[config.mk]
export PLATFORM = asap7
export DESIGN_NAME = dsp_mac_sequencer
export DESIGN_NICKNAME = d
export VERILOG_FILES = /design/src/rtl/dsp_mac_sequencer_pkg.sv /design/src/rtl/dsp_mac_sequencer.sv
export SDC_FILE = /design/constraint.sdc
export NUM_CORES = 1
export LEC_CHECK = 0
export ABC_CLOCK_PERIOD_IN_PS = 920
export BUFFER_PORTS_ARGS = -buffer_cell BUFx3_ASAP7_75t_R
export CAP_MARGIN = 20
export CORE_ASPECT_RATIO = 1.2
export CORE_MARGIN = 1
export CORE_UTILIZATION = 31
export CORNER = WC
export CTS_CLUSTER_SIZE = 10
export DETAILED_ROUTE_END_ITERATION = 6
export GPL_TIMING_DRIVEN = 0
export PLACE_DENSITY = 0.65
export SLEW_MARGIN = 20
export SYNTH_ARGS = -nofsm -noshare
export SYNTH_HDL_FRONTEND = slang
export SYNTH_SLANG_ARGS = --single-unit
[constraint.sdc]
# times in ps, capacitances in fF
create_clock -name CLK -period 920 [get_ports CLK]
set_input_delay 230 -clock CLK [delete_from_list [all_inputs] [get_ports CLK]]
set_output_delay 230 -clock CLK [all_outputs]
set_load 2 [all_outputs]
[src/rtl/dsp_mac_sequencer_pkg.sv]
// Shared types and constants for the DSP48A1 multiply-accumulate sequencer.
// OPMODE values are the X/Z multiplexer selects presented to the external slice.
package dsp_mac_sequencer_pkg;

  typedef enum logic [1:0] {
    ST_IDLE  = 2'd0,
    ST_ISSUE = 2'd1,
    ST_DRAIN = 2'd2,
    ST_HOLD  = 2'd3
  } state_t;

  localparam logic [7:0] OPM_MUL  = 8'h01;  // X=M, Z=0
  localparam logic [7:0] OPM_MAC  = 8'h09;  // X=M, Z=P
  localparam logic [7:0] OPM_HOLD = 8'h08;  // X=0, Z=P
  localparam logic [7:0] OPM_NOP  = 8'h00;

  localparam int DRAIN_W = 4;

endpackage

[src/rtl/dsp_mac_sequencer.sv]
// Streams operand beats into an external DSP48A1, flushes its pipeline after the
// last beat of a job and holds the accumulated result until it is accepted.
//
//   state | meaning
//   IDLE  | waiting for the first beat of a job; DSP disabled
//   ISSUE | accepting further beats; bubbles freeze the DSP pipeline
//   DRAIN | feeding P-hold cycles until the last product reaches dsp_p
//   HOLD  | result presented on m_p/m_count until m_ready
module dsp_mac_sequencer
  import dsp_mac_sequencer_pkg::*;
#(
  parameter int LATENCY = 4,
  parameter int CNT_W   = 16
) (
  input  logic             CLK,
  input  logic             RST,
  input  logic             s_valid,
  output logic             s_ready,
  input  logic [17:0]      s_a,
  input  logic [17:0]      s_b,
  input  logic             s_last,
  output logic [17:0]      dsp_a,
  output logic [17:0]      dsp_b,
  output logic [7:0]       dsp_opmode,
  output logic             dsp_ce,
  input  logic [47:0]      dsp_p,
  output logic             m_valid,
  input  logic             m_ready,
  output logic [47:0]      m_p,
  output logic [CNT_W-1:0] m_count
);

  localparam logic [DRAIN_W-1:0] LAT_LD = DRAIN_W'(LATENCY);

  state_t             state_q, state_d;
  logic [DRAIN_W-1:0] drain_cnt_q, drain_cnt_d;

  logic [17:0]        dsp_a_d, dsp_b_d;
  logic [7:0]         dsp_opmode_d;
  logic               dsp_ce_d;
  logic               m_valid_d;
  logic [47:0]        m_p_d;
  logic [CNT_W-1:0]   m_count_d;

  logic               xfer;

  assign s_ready = (state_q == ST_IDLE) || (state_q == ST_ISSUE);
  assign xfer    = s_valid && s_ready;

  always_ff @(posedge CLK or posedge RST) begin
    if (RST) begin
      state_q     <= ST_IDLE;
      drain_cnt_q <= '0;
      dsp_a       <= '0;
      dsp_b       <= '0;
      dsp_opmode  <= OPM_NOP;
      dsp_ce      <= 1'b0;
      m_valid     <= 1'b0;
      m_p         <= '0;
      m_count     <= '0;
    end else begin
      state_q     <= state_d;
      drain_cnt_q <= drain_cnt_d;
      dsp_a       <= dsp_a_d;
      dsp_b       <= dsp_b_d;
      dsp_opmode  <= dsp_opmode_d;
      dsp_ce      <= dsp_ce_d;
      m_valid     <= m_valid_d;
      m_p         <= m_p_d;
      m_count     <= m_count_d;
    end
  end

  always_comb begin
    state_d = state_q;
    case (state_q)
      ST_IDLE:  if (xfer) state_d = s_last ? ST_DRAIN : ST_ISSUE;
      ST_ISSUE: if (xfer && s_last) state_d = ST_DRAIN;
      ST_DRAIN: if (drain_cnt_q == '0) state_d = ST_HOLD;
      ST_HOLD:  if (m_valid && m_ready) state_d = ST_IDLE;
      default:  state_d = ST_IDLE;
    endcase
  end

  // Next values for the registered DSP controls and result outputs.
  always_comb begin
    dsp_a_d      = '0;
    dsp_b_d      = '0;
    dsp_opmode_d = OPM_NOP;
    dsp_ce_d     = 1'b0;
    drain_cnt_d  = drain_cnt_q;
    m_valid_d    = m_valid;
    m_p_d        = m_p;
    m_count_d    = m_count;
    case (state_q)
      ST_IDLE: begin
        if (xfer) begin
          dsp_a_d      = s_a;
          dsp_b_d      = s_b;
          dsp_opmode_d = OPM_MUL;
          dsp_ce_d     = 1'b1;
          m_count_d    = CNT_W'(1);
          if (s_last) drain_cnt_d = LAT_LD;
        end
      end
      ST_ISSUE: begin
        if (xfer) begin
          dsp_a_d      = s_a;
          dsp_b_d      = s_b;
          dsp_opmode_d = OPM_MAC;
          dsp_ce_d     = 1'b1;
          if (!(&m_count)) m_count_d = m_count + CNT_W'(1);
          if (s_last) drain_cnt_d = LAT_LD;
        end else begin
          // Bubble: keep the operands parked, only the enable drops.
          dsp_a_d      = dsp_a;
          dsp_b_d      = dsp_b;
          dsp_opmode_d = dsp_opmode;
        end
      end
      ST_DRAIN: begin
        if (drain_cnt_q != '0) begin
          dsp_opmode_d = OPM_HOLD;
          dsp_ce_d     = 1'b1;
          drain_cnt_d  = drain_cnt_q - DRAIN_W'(1);
        end else begin
          m_p_d     = dsp_p;
          m_valid_d = 1'b1;
        end
      end
      ST_HOLD: begin
        if (m_ready) m_valid_d = 1'b0;
      end
      default: ;
    endcase
  end

endmodule

Yosys cells after proc, flatten, opt, wreduce, memory -nomap -nowiden
Index checks and enable logic that the tools add are counted.

operators by class
  $add $sub $neg = 2
  eq/ne operators = 14
  mux-type cells = 30
  bitwise gates (word level) = 1
  reductions and logical operators = 17

operators by type and width
  kind                                                                count
  18-bit 2-to-1 mux                                                   4
  18-bit case mux with 2 select lines                                 2
  16-bit 2-to-1 mux                                                   3
  16-bit case mux with 2 select lines                                 1
  8-bit case mux with 3 select lines                                  1
  16-bit by 1-bit adder with 16-bit output, second input constant     1
  4-bit 2-to-1 mux                                                    4
  2-bit != test, second input constant                                8
  16-bit AND reduction                                                1
  4-bit AND reduction                                                 3
  2-bit 2-to-1 mux                                                    5
  8-bit 2-to-1 mux                                                    1
  2-bit case mux with 4 select lines                                  1
  4-bit case mux with 2 select lines                                  1
  2-bit by 1-bit != test with 1-bit output, second input constant     3
  2-bit nonzero test                                                  3
  1-bit 2-to-1 mux                                                    5
  2-bit equality test, second input constant                          2
  4-bit zero test                                                     1
  1-bit case mux with 2 select lines                                  2
  4-bit nonzero test                                                  1
  4-bit by 1-bit subtractor with 4-bit output, second input constant  1
  1-bit logical AND                                                   3
  3-bit AND reduction                                                 1
  other kinds (6)                                                     6

storage, ports and cells
  bits in registers = 116
  input port bits = 89
  logic and storage cells = 73

Depth between registers and ports, before layout
Gate-level depths: netlist of run 1.

  depth after elaboration = 6
  depth in mapped cells = 8
  depth with buffers taken out = 5

Worst setup path before layout of run 1
No wires, ideal clock.

  path kind = input -> register
  from = input port s_valid
  to = register m_count[4]
  arrival time = 433.1 ps
  slack = 451.5 ps
  cell stages on the path = 5
  buffers on the path = 1
  cell sequence = AND2x2 -> BUFx2 -> OAI21x1 -> OR4x1 -> NAND2x2

between the ends
  longest elaborated chain between the ends = 3

RTL lines
  item                                    RTL line                 source
  start, declared                         dsp_mac_sequencer.sv:17  input logic s_valid,
  1-bit logical AND *                     dsp_mac_sequencer.sv:48  assign xfer = s_valid && s_ready;
  2-bit != test (no source line)          --
  4-bit AND reduction (no source line) *  --
  end signal, assigned                    dsp_mac_sequencer.sv:70  m_count <= m_count_d;
  end, declared                           dsp_mac_sequencer.sv:30  output logic [CNT_W-1:0] m_count

Mark *: on every way between the ends. The rest lies on a longest branch, timed or not.
A chain may end at the register's enable or synchronous reset.

Final worst setup path of run 1
  from = register m_count[8]
  to = output port m_count[8]

No word-level cell between the ends.

==> impl_results.md, run 1 <==
- Die area: 315 µm²
- H-tree lvl count: 3
- CTS tree: built
- FF-to-FF path depth: 5
- Slowest CP cell: DFFASRHQNx1
- Reg clk slew, reported paths: 48 ps
- Switching Fraction: 35.9%
- Final Instance Area: 105 µm²
- Avg WL per Cell: 1.86 µm
- Post-DP HPWL: 1420 µm
- Layout cell share with drive strength beyond 1: 41.8%
- Initial DRC Count: 90
- Hold EP: drain_cnt_q[3]
- Worst path bufs/invs: 2
- Startpoint types: flop
- Commonest non-fill, non-tap cell in the layout: BUFx3
- Chip Height: 19.2 µm
- Max Freq: 1820 MHz
- Outcome: finished clean
- Netlist Area Pre-Place: 76.7 µm²
- Filler cell count in the final layout: 1282
- Most frequent cells in the layout: BUFx3 (193), INVx1 (112), DFFASRHQNx1 (110), TIEHIx1 (110), BUFx2 (69)
- Placed Area: 104 µm²
- Num ports: 200
- Worst-path fanout max: 8
- Final ANT Viol Nets: 0
- Rel. slew slack: 63.8%
- Seq pwr share: 38.2%
- Clock share of power: 14.0%
- Post-synthesis register bit count: 110
- Post-CTS Hold Fix Bufs: 0
- Synth top area cells: DFFASRHQNx1 (54%), OA21x2 (7.0%), NAND2x1 (6.6%)
- Synth Area per Inst: 0.142 µm²
- Synth top area share: 54.3%
- Type of the worst setup path: flop to output port
- Total number of vias: 5872
- Final #Nets: 953
- Wire length on M2: 670 µm
- Crit-path max cell delay: 138 ps
- RSZ-0062 raised after global routing: false
- Setup Fix Bufs, Post-CTS: 0
- Leading area contributor after synthesis: DFFASRHQNx1
- FF/Latch Area: 41.7 µm²
- CTS resizes: 0
- Clock Tree Root: BUFx4
- Final-report max-slew violation count: 0
- Fin. Hold Viols: 0
- HP Class: flop to flop
- GRT Util Overall: 7.14%
- Routed wl M4: 190 µm
- Warnings, synthesis: 1
- Placed insts: 979
- Initial cell density of the core: 31.5%
- Psw: 162 µW
- GR Overflow Total: 0
- Pre-Repair DR Iteration Count: 4
- Clock Skew: 7.62 ps
- Worst skew pair latency: 98 ps
- CTS Buffer Depth: 2
- Critical path required time: 690 ps
- Comb power frac: 47.8%
- Final wirelength: 1850 µm
- Cells after Synth: 542
- Post-route DRC: 0
- Worst-path cell chain: INVx1, BUFx3
- Leakage: 1.16 µW
- Crit path capture type: output port
- Top layer in use: M5
- Die W: 16.4 µm
- Top delay family on crit path: flip-flops
- CP Data Arrival Time: 320 ps
- Crit share post-route: 59.7%
- DR vias/cell: 5.90
- Reg2Reg Capture Point: m_p[29]
- Internal power consumption: 289 µW
- Hold wc startpoint: drain_cnt_q[3]
- Num CTS Buffers: 9
- # rows: 63
- Core area: 243 µm²
- Clock Sinks: 110
- Area growth syn-to-layout: 37.3%
- Worst reg2reg setup slack: 419 ps
- Setup violations, final: 0
- Port bufs: 193
- VDD IR max: 0.00109 V
- Largest net degree at the start of global routing: 30
- Pwr/cell area: 4290 mW/mm²
- Worst-margin pin slew: 116 ps
- Total of max-cap violations: 0
- Hold Path Stages: 1
- Post-synthesis cell type count: 29
- Fin crit period: 550 ps
- Layout Cells excl Fill: 995
- Multi-input logic area: 24.4 µm²
- Reg2reg start: state_q[1]
- First-pass GRT wire length: 2900 µm
- GPL Wtd Cong: 0.545
- N_diodes: 0
- Vias in the first global route: 5693
- Post-synthesis sequential area ratio: 54.3%
- M3 wire len: 854 µm
[layer usage]
layer  vias to the layer above  GRT usage (%)
M5                           0           3.29
M1                        2240              -
M4                         116           2.75
M2                        3202           15.5
M7                           -              0
M3                         314           13.7
M6                           0              0
[per-stage QoR]
stage               hold WS (ps)  util [%]  worst slack [ps]  total power [µW]  TNS (ps)
floorplan                   76.5         -               172               317         0
global placement            82.3      42.0             -29.9               392     -2222
detailed placement          81.1      42.5               368               394         0
CTS                         82.5      43.3               368               456         0
global route                85.3      43.3               355               472         0
finish                      82.1      43.3               370               452         0
[area by class of cell]
type,count,area share [%]
tie cells,116,4.81
flip-flops and latches,110,39.6
clock inverters,3,0.277
inverters,118,5.08
plain buffers,70,4.98
well taps,126,3.49
clock buffers,13,1.49
multi-input cells,242,23.1
repair buffers,197,17.2
[state kept, by name, summed over array words and instances, names as in the netlist]
| register | cells |
|---|---|
| drain_cnt_q | 4 |
| dsp_a | 18 |
| dsp_b | 18 |
| dsp_ce | 1 |
| dsp_opmode | 2 |
| m_count | 16 |
| m_p | 48 |
| m_valid | 1 |
| state_q | 2 |
[worst register-to-register path: cells and delay by family (launching register included)]
kind / cells / stage delay, ps
buffers and inverters: 3 / 217
DFF: 1 / 136
and+or+nand+nor: 1 / 76
AOI/OAI and AO/OA: 1 / 45
[cell usage after synthesis, drive strengths merged]
cell and n:
AO21 13, OR5 3, OAI21 6, TIELO 1
OA21 53, INV 118, AO32 36, NOR2 8
DFFASRHQN 110, OAI22 1, AO22 3, OR4 12
AOI211 1, OR2 4, AND2 8, AND5 2
TIEHI 1, OA22 1, AND4 5, AOI21 2
BUF 70, NAND3 2, AND3 3, OA211 6
OR3 13, NAND2 60
[logic make-up after synthesis]
group,count (synthesis),synth area share (%)
buffers and inverters,188,13.8
AOI/OAI and AO/OA,122,17.3
and+or+nand+nor,120,14.5
DFF,110,54.3
other,2,0.114
[how the worst max path moves through the flow]
| stage | startpoint | endpoint | slack [ps] | depth (start not counted) |
|---|---|---|---|---|
| after floorplan | RST | drain_cnt_q[0] | 172 | 1 |
| final | m_count[8] | m_count[8] | 370 | 2 |
| after global placement | RST | m_p[1] | -30 | 2 |
| after global routing | m_count[8] | m_count[8] | 355 | 2 |
| after detailed placement | s_valid | m_count[4] | 368 | 6 |
| after CTS | m_count[8] | m_count[8] | 368 | 2 |
[power by group through the flow]
stage	clock network (µW)	registers, µW	logic [µW]
after CTS	64.5	173	218
after detailed placement	0	176	218
after global routing	67.8	175	229
after floorplan	0	173	144
final	63.4	173	216
after global placement	0	176	215
Note: power is estimated with default switching activity, not from simulation.
==> inputs of run 2 (changes only) <==
--- a/config.mk
+++ b/config.mk
@@ -5,7 +5,7 @@
 export SDC_FILE = /design/constraint.sdc
 export NUM_CORES = 1
 export LEC_CHECK = 0
-export ABC_CLOCK_PERIOD_IN_PS = 920
+export ABC_CLOCK_PERIOD_IN_PS = 555
 export BUFFER_PORTS_ARGS = -buffer_cell BUFx3_ASAP7_75t_R
 export CAP_MARGIN = 20
 export CORE_ASPECT_RATIO = 1.2
==> constraint.sdc (replaced) <==
# times in ps, capacitances in fF
create_clock -name CLK -period 555 [get_ports CLK]
set_input_delay 138.75 -clock CLK [delete_from_list [all_inputs] [get_ports CLK]]
set_output_delay 138.75 -clock CLK [all_outputs]
set_load 2 [all_outputs]
==> impl_results.md, run 2 (synthesized netlist as in run 1, its figures left out) <==
- Die area: 315 µm²
- Clock share of power: 13.8%
- Clock Skew: 8.66 ps
- FF-to-FF path depth: 5
- Total of max-cap violations: 0
- Critical path required time: 627 ps
- Setup violations, final: 0
- Setup ws final: 41.8 ps
- Final ANT Viol Nets: 0
- Gr busiest metal: M2
- Outcome: finished clean
- RSZ-0062 raised after global routing: false
- GPL Wtd Cong: 0.536
- CP Data Arrival Time: 585 ps
- Setup tns final: 0 ps
- Commonest non-fill, non-tap cell in the layout: BUFx3
- Internal power consumption: 477 µW
- Biggest register: m_p
- Initial DRC Count: 111
- HP Class: primary input to asynchronous set/reset pin
- Core area: 243 µm²
- Initial cell density of the core: 31.5%
- Final wirelength: 1840 µm
- CTS Buffer Depth: 2
- Worst-margin pin slew: 117 ps
- Post-CTS Hold Fix Bufs: 0
- Reg2reg start: state_q[1]
- Psw: 268 µW
- Layout cell share with drive strength beyond 1: 41.7%
- Fin. Hold Viols: 0
- VDD IR max: 0.00255 V
- Pre-Repair DR Iteration Count: 4
- M3 Usage GRT: 13.6%
- Clock Tree Root: BUFx4
- M4 Use GR: 3.41%
- Pwr/cell area: 7090 mW/mm²
- CTS tree: built
- Worst skew pair latency: 100 ps
- Reg2Reg Capture Point: m_p[13]
- Clock Sinks: 110
- Comb power frac: 47.8%
- GRT Util Overall: 7.08%
- Post-route DRC: 0
- Leakage: 1.16 µW
- Largest net degree at the start of global routing: 43
- Largest register FFs: 48
- Setup Fix Bufs, Post-CTS: 0
- Startpoint types: flop
- DR vias/cell: 5.84
- Reg clk slew, reported paths: 50 ps
- Final-report max-slew violation count: 0
- Crit path capture type: flop
- Port bufs: 193
- Regs by FF count: m_p x48, dsp_a x18, dsp_b x18
- N_diodes: 0
- Max Freq: 1950 MHz
- Num CTS Buffers: 9
- Area growth syn-to-layout: 37.2%
- Seq pwr share: 38.4%
- M2 Use GR: 14.7%
- Crit share post-route: 92.5%
- H-tree lvl count: 3
- Final #Nets: 952
- Total number of vias: 5803
- Worst-path fanout max: 10
- CTS resizes: 0
- Die W: 16.4 µm
- Num ports: 200
- Worst reg2reg setup slack: 42 ps
- Filler cell count in the final layout: 1276
- # rows: 63
- Chip Height: 19.2 µm
- Vias in the first global route: 5642
- Post-DP HPWL: 1420 µm
- Type of the worst setup path: flop to flop
- GR Overflow Total: 0
- Switching Fraction: 35.9%
- First-pass GRT wire length: 2860 µm
- Rel. slew slack: 63.3%
- Avg WL per Cell: 1.85 µm
- Fin crit period: 513 ps
- Most frequent cells in the layout: BUFx3 (193), INVx1 (112), DFFASRHQNx1 (110), TIEHIx1 (110), BUFx2 (68)
- Dpl ws: 46.3 ps
==> run 2: cell type report <==
| cell class | instances | area, µm² | area share (%) |
|---|---|---|---|
| clock buffers | 12 | 1.50 | 1.43 |
| repair buffers | 196 | 18.0 | 17.1 |
| multi-input cells | 242 | 24.4 | 23.2 |
| flip-flops and latches | 110 | 41.7 | 39.6 |
| inverters | 118 | 5.38 | 5.11 |
| clock inverters | 4 | 0.321 | 0.305 |
| tie cells | 116 | 5.07 | 4.82 |
| plain buffers | 70 | 5.25 | 4.99 |
| well taps | 126 | 3.67 | 3.49 |
==> run 2: worst max-delay path by stage <==
stage	startpoint	end	slack, ps	cells after the start
6_report	state_q[1]	m_p[13]	42	5
4_1_cts	state_q[1]	m_p[11]	38	5
3_3_place_gp	state_q[1]	m_p[13]	48	5
5_1_grt	state_q[1]	m_p[11]	17	5
2_1_floorplan	m_count[8]	m_count[9]	99	7
3_5_place_dp	state_q[1]	m_p[11]	46	5
==> run 2: critical path: stages (launching register included) <==
cell and delay (ps):
DFFASRHQNx1 138, INVx1 69, NAND3x1 80, BUFx2 80, BUFx2 65, OA21x2 44
==> run 2: metrics by stage <==
stage | util [%] | cell area [µm²] | hold WS, ps | power [µW] | instances
floorplan | - | 81.7 | 76.5 | 525 | 656
finish | 43.2 | 105 | 45.1 | 746 | 994
global route | 43.2 | 105 | 32.8 | 780 | 994
detailed placement | 42.5 | 103 | 80.7 | 652 | 978
global placement | 42.0 | 102 | 81.8 | 648 | 975
CTS | 43.2 | 105 | 38.4 | 755 | 994
==> run 2: metal layers <==
metal | vias up | wire length, µm
M7 | - | 0
M4 | 118 | 199
M3 | 342 | 849
M1 | 2238 | -
M6 | 0 | 0
M5 | 2 | 137
M2 | 3103 | 650
==> run 2: power groups by stage <==
stage | Sequential, µW | Clock, µW | Combinational (µW)
after floorplan | 287 | 0 | 238
after global placement | 291 | 0 | 356
after detailed placement | 292 | 0 | 360
after CTS | 287 | 107 | 361
after global routing | 291 | 112 | 377
final | 287 | 103 | 357
==> inputs of run 3 (changes only) <==
--- a/config.mk
+++ b/config.mk
@@ -8,14 +8,13 @@
 export ABC_CLOCK_PERIOD_IN_PS = 555
 export BUFFER_PORTS_ARGS = -buffer_cell BUFx3_ASAP7_75t_R
 export CAP_MARGIN = 20
-export CORE_ASPECT_RATIO = 1.2
 export CORE_MARGIN = 1
-export CORE_UTILIZATION = 31
+export CORE_UTILIZATION = 52
 export CORNER = WC
 export CTS_CLUSTER_SIZE = 10
 export DETAILED_ROUTE_END_ITERATION = 6
 export GPL_TIMING_DRIVEN = 0
-export PLACE_DENSITY = 0.65
+export PLACE_DENSITY = 0.92
 export SLEW_MARGIN = 20
 export SYNTH_ARGS = -nofsm -noshare
 export SYNTH_HDL_FRONTEND = slang
==> impl_results.md, run 3 (synthesized netlist as in run 1, its figures left out) <==
- FF-to-FF path depth: 5
- Internal power consumption: 476 µW
- Switching Fraction: 35.8%
- Worst-margin pin slew: 120 ps
- Reg2reg start: state_q[1]
- Pre-Repair DR Iteration Count: 4
- Initial cell density of the core: 53.4%
- Setup Fix Bufs, Post-CTS: 0
- Dpl ws: 60.5 ps
- Rel. slew slack: 62.5%
- Chip Height: 14.1 µm
- Leakage: 1.15 µW
- Final ANT Viol Nets: 0
- Die area: 200 µm²
- Outcome: finished clean
- Largest net degree at the start of global routing: 49
- Port bufs: 193
- Type of the worst setup path: flop to flop
- Reg2Reg Capture Point: m_p[22]
- Reg clk slew, reported paths: 44 ps
- Filler cell count in the final layout: 755
- First-pass GRT wire length: 2690 µm
- Die W: 14.1 µm
- Fin crit period: 503 ps
- Commonest non-fill, non-tap cell in the layout: BUFx3
- CTS Buffer Depth: 2
- Slowest CP cell: DFFASRHQNx1
- Cell mode on critical path: BUFx2
- Initial DRC Count: 162
- Largest register FFs: 48
- CTS tree: built
- H-tree lvl count: 3
- Area growth syn-to-layout: 35.2%
- Num CTS Buffers: 9
- Max Freq: 1990 MHz
- Final wirelength: 1740 µm
- Total of max-cap violations: 0
- Critical Path Stages: 5
- # rows: 44
- Setup ws final: 52.1 ps
- Core area: 144 µm²
- Critical Path Source: state_q[1]
- Final-report max-slew violation count: 0
- Avg WL per Cell: 1.82 µm
- Clock share of power: 13.1%
- Minimum hold slack: 44.9 ps
- CP Data Arrival Time: 571 ps
- Layout cell share with drive strength beyond 1: 41.6%
- Psw: 266 µW
- Regs by FF count: m_p x48, dsp_a x18, dsp_b x18
- Pwr/cell area: 7160 mW/mm²
- Seq pwr share: 38.6%
- VDD IR max: 0.00209 V
- Worst-path cell chain: INVx1, NAND3x1, BUFx2, BUFx2, OA21x2
- DR vias/cell: 6.33
- Worst path bufs/invs: 3
- Startpoint types: flop
- Worst skew pair latency: 97 ps
- Crit path to: m_p[22]
- Crit-path max cell delay: 139 ps
- Critical path required time: 623 ps
- Num ports: 200
- Worst-path fanout max: 10
- Vias in the first global route: 5558
- Clock Skew: 6.89 ps
- Post-CTS Hold Fix Bufs: 0
- N_diodes: 0
- GPL Wtd Cong: 0.578
- CTS resizes: 0
- Biggest register: m_p
- Worst reg2reg setup slack: 52 ps
- Final #Nets: 951
- HP Class: primary input to asynchronous set/reset pin
- Total number of vias: 6043
- Setup tns final: 0 ps
- Post-route DRC: 0
- Most frequent cells in the layout: BUFx3 (193), INVx1 (112), DFFASRHQNx1 (110), TIEHIx1 (110), BUFx2 (69)
- Setup violations, final: 0
- GRT Util Overall: 10.6%
- Crit share post-route: 90.6%
- RSZ-0062 raised after global routing: false
- Clock Sinks: 110
- Fin. Hold Viols: 0
- Comb power frac: 48.3%
- Clock Tree Root: BUFx4
- Top delay family on crit path: buffers and inverters
- Post-DP HPWL: 1350 µm
- GR Overflow Total: 0
- Crit path capture type: flop
## run 3: cell types whose count changed in the layout (fill, tap and decap cells not counted)
cell / delta
INVx5: +1
BUFx16f: -1
BUFx10: -1
INVx3: -1
INVx4: -2
BUFx8: +1
BUFx2: +1
## run 3: area by class of cell
| cell class | count | area, µm² | area share (%) |
|---|---|---|---|
| Sequential cell | 110 | 41.7 | 40.2 |
| Multi-Input combinational cell | 242 | 24.4 | 23.5 |
| Timing Repair Buffer | 195 | 17.6 | 17.0 |
| Inverter | 118 | 5.38 | 5.19 |
| Buffer | 70 | 5.25 | 5.06 |
| Tie cell | 116 | 5.07 | 4.89 |
| Tap cell | 88 | 2.57 | 2.47 |
| Clock buffer | 13 | 1.55 | 1.49 |
| Clock inverter | 2 | 0.175 | 0.169 |
## run 3: per-layer routing
metal / vias up / track usage, % / routed length, µm
M3: 512 / 20.6 / 823
M2: 3183 / 23.4 / 532
M6: 0 / 0 / 0
M4: 113 / 3.91 / 280
M7: - / 0 / 0
M1: 2235 / - / -
M5: 0 / 4.27 / 103
## run 3: worst min-delay path by stage
| stage | cells past startpoint | slack (ps) | end |
|---|---|---|---|
| final | 2 | 45 | dsp_a[0] |
| after detailed placement | 1 | 82 | drain_cnt_q[3] |
| after floorplan | 1 | 77 | drain_cnt_q[3] |
| after global placement | 1 | 82 | drain_cnt_q[3] |
| after global routing | 2 | 38 | dsp_a[0] |
| after CTS | 2 | 44 | m_p[31] |
## run 3: worst reg2reg max path, stage by stage, from the launching register on
cell	delay (ps)
DFFASRHQNx1	139
INVx1	71
NAND3x1	74
BUFx2	78
BUFx2	68
OA21x2	46
## run 3: power by group through the flow
stage / sequential [µW] / combinational, µW / clock [µW]
floorplan: 287 / 238 / 0
global placement: 290 / 353 / 0
detailed placement: 291 / 359 / 0
CTS: 287 / 360 / 98.4
global route: 290 / 375 / 103
finish: 287 / 359 / 97.2
## run 3: per-stage QoR
| stage | std cells | cell area, µm² | util (%) | total power (µW) |
|---|---|---|---|---|
| CTS | 954 | 104 | 72.2 | 745 |
| finish | 954 | 104 | 72.2 | 743 |
| global placement | 937 | 101 | 70.4 | 643 |
| floorplan | 656 | 81.7 | - | 525 |
| global route | 954 | 104 | 72.2 | 769 |
| detailed placement | 939 | 102 | 71.0 | 650 |
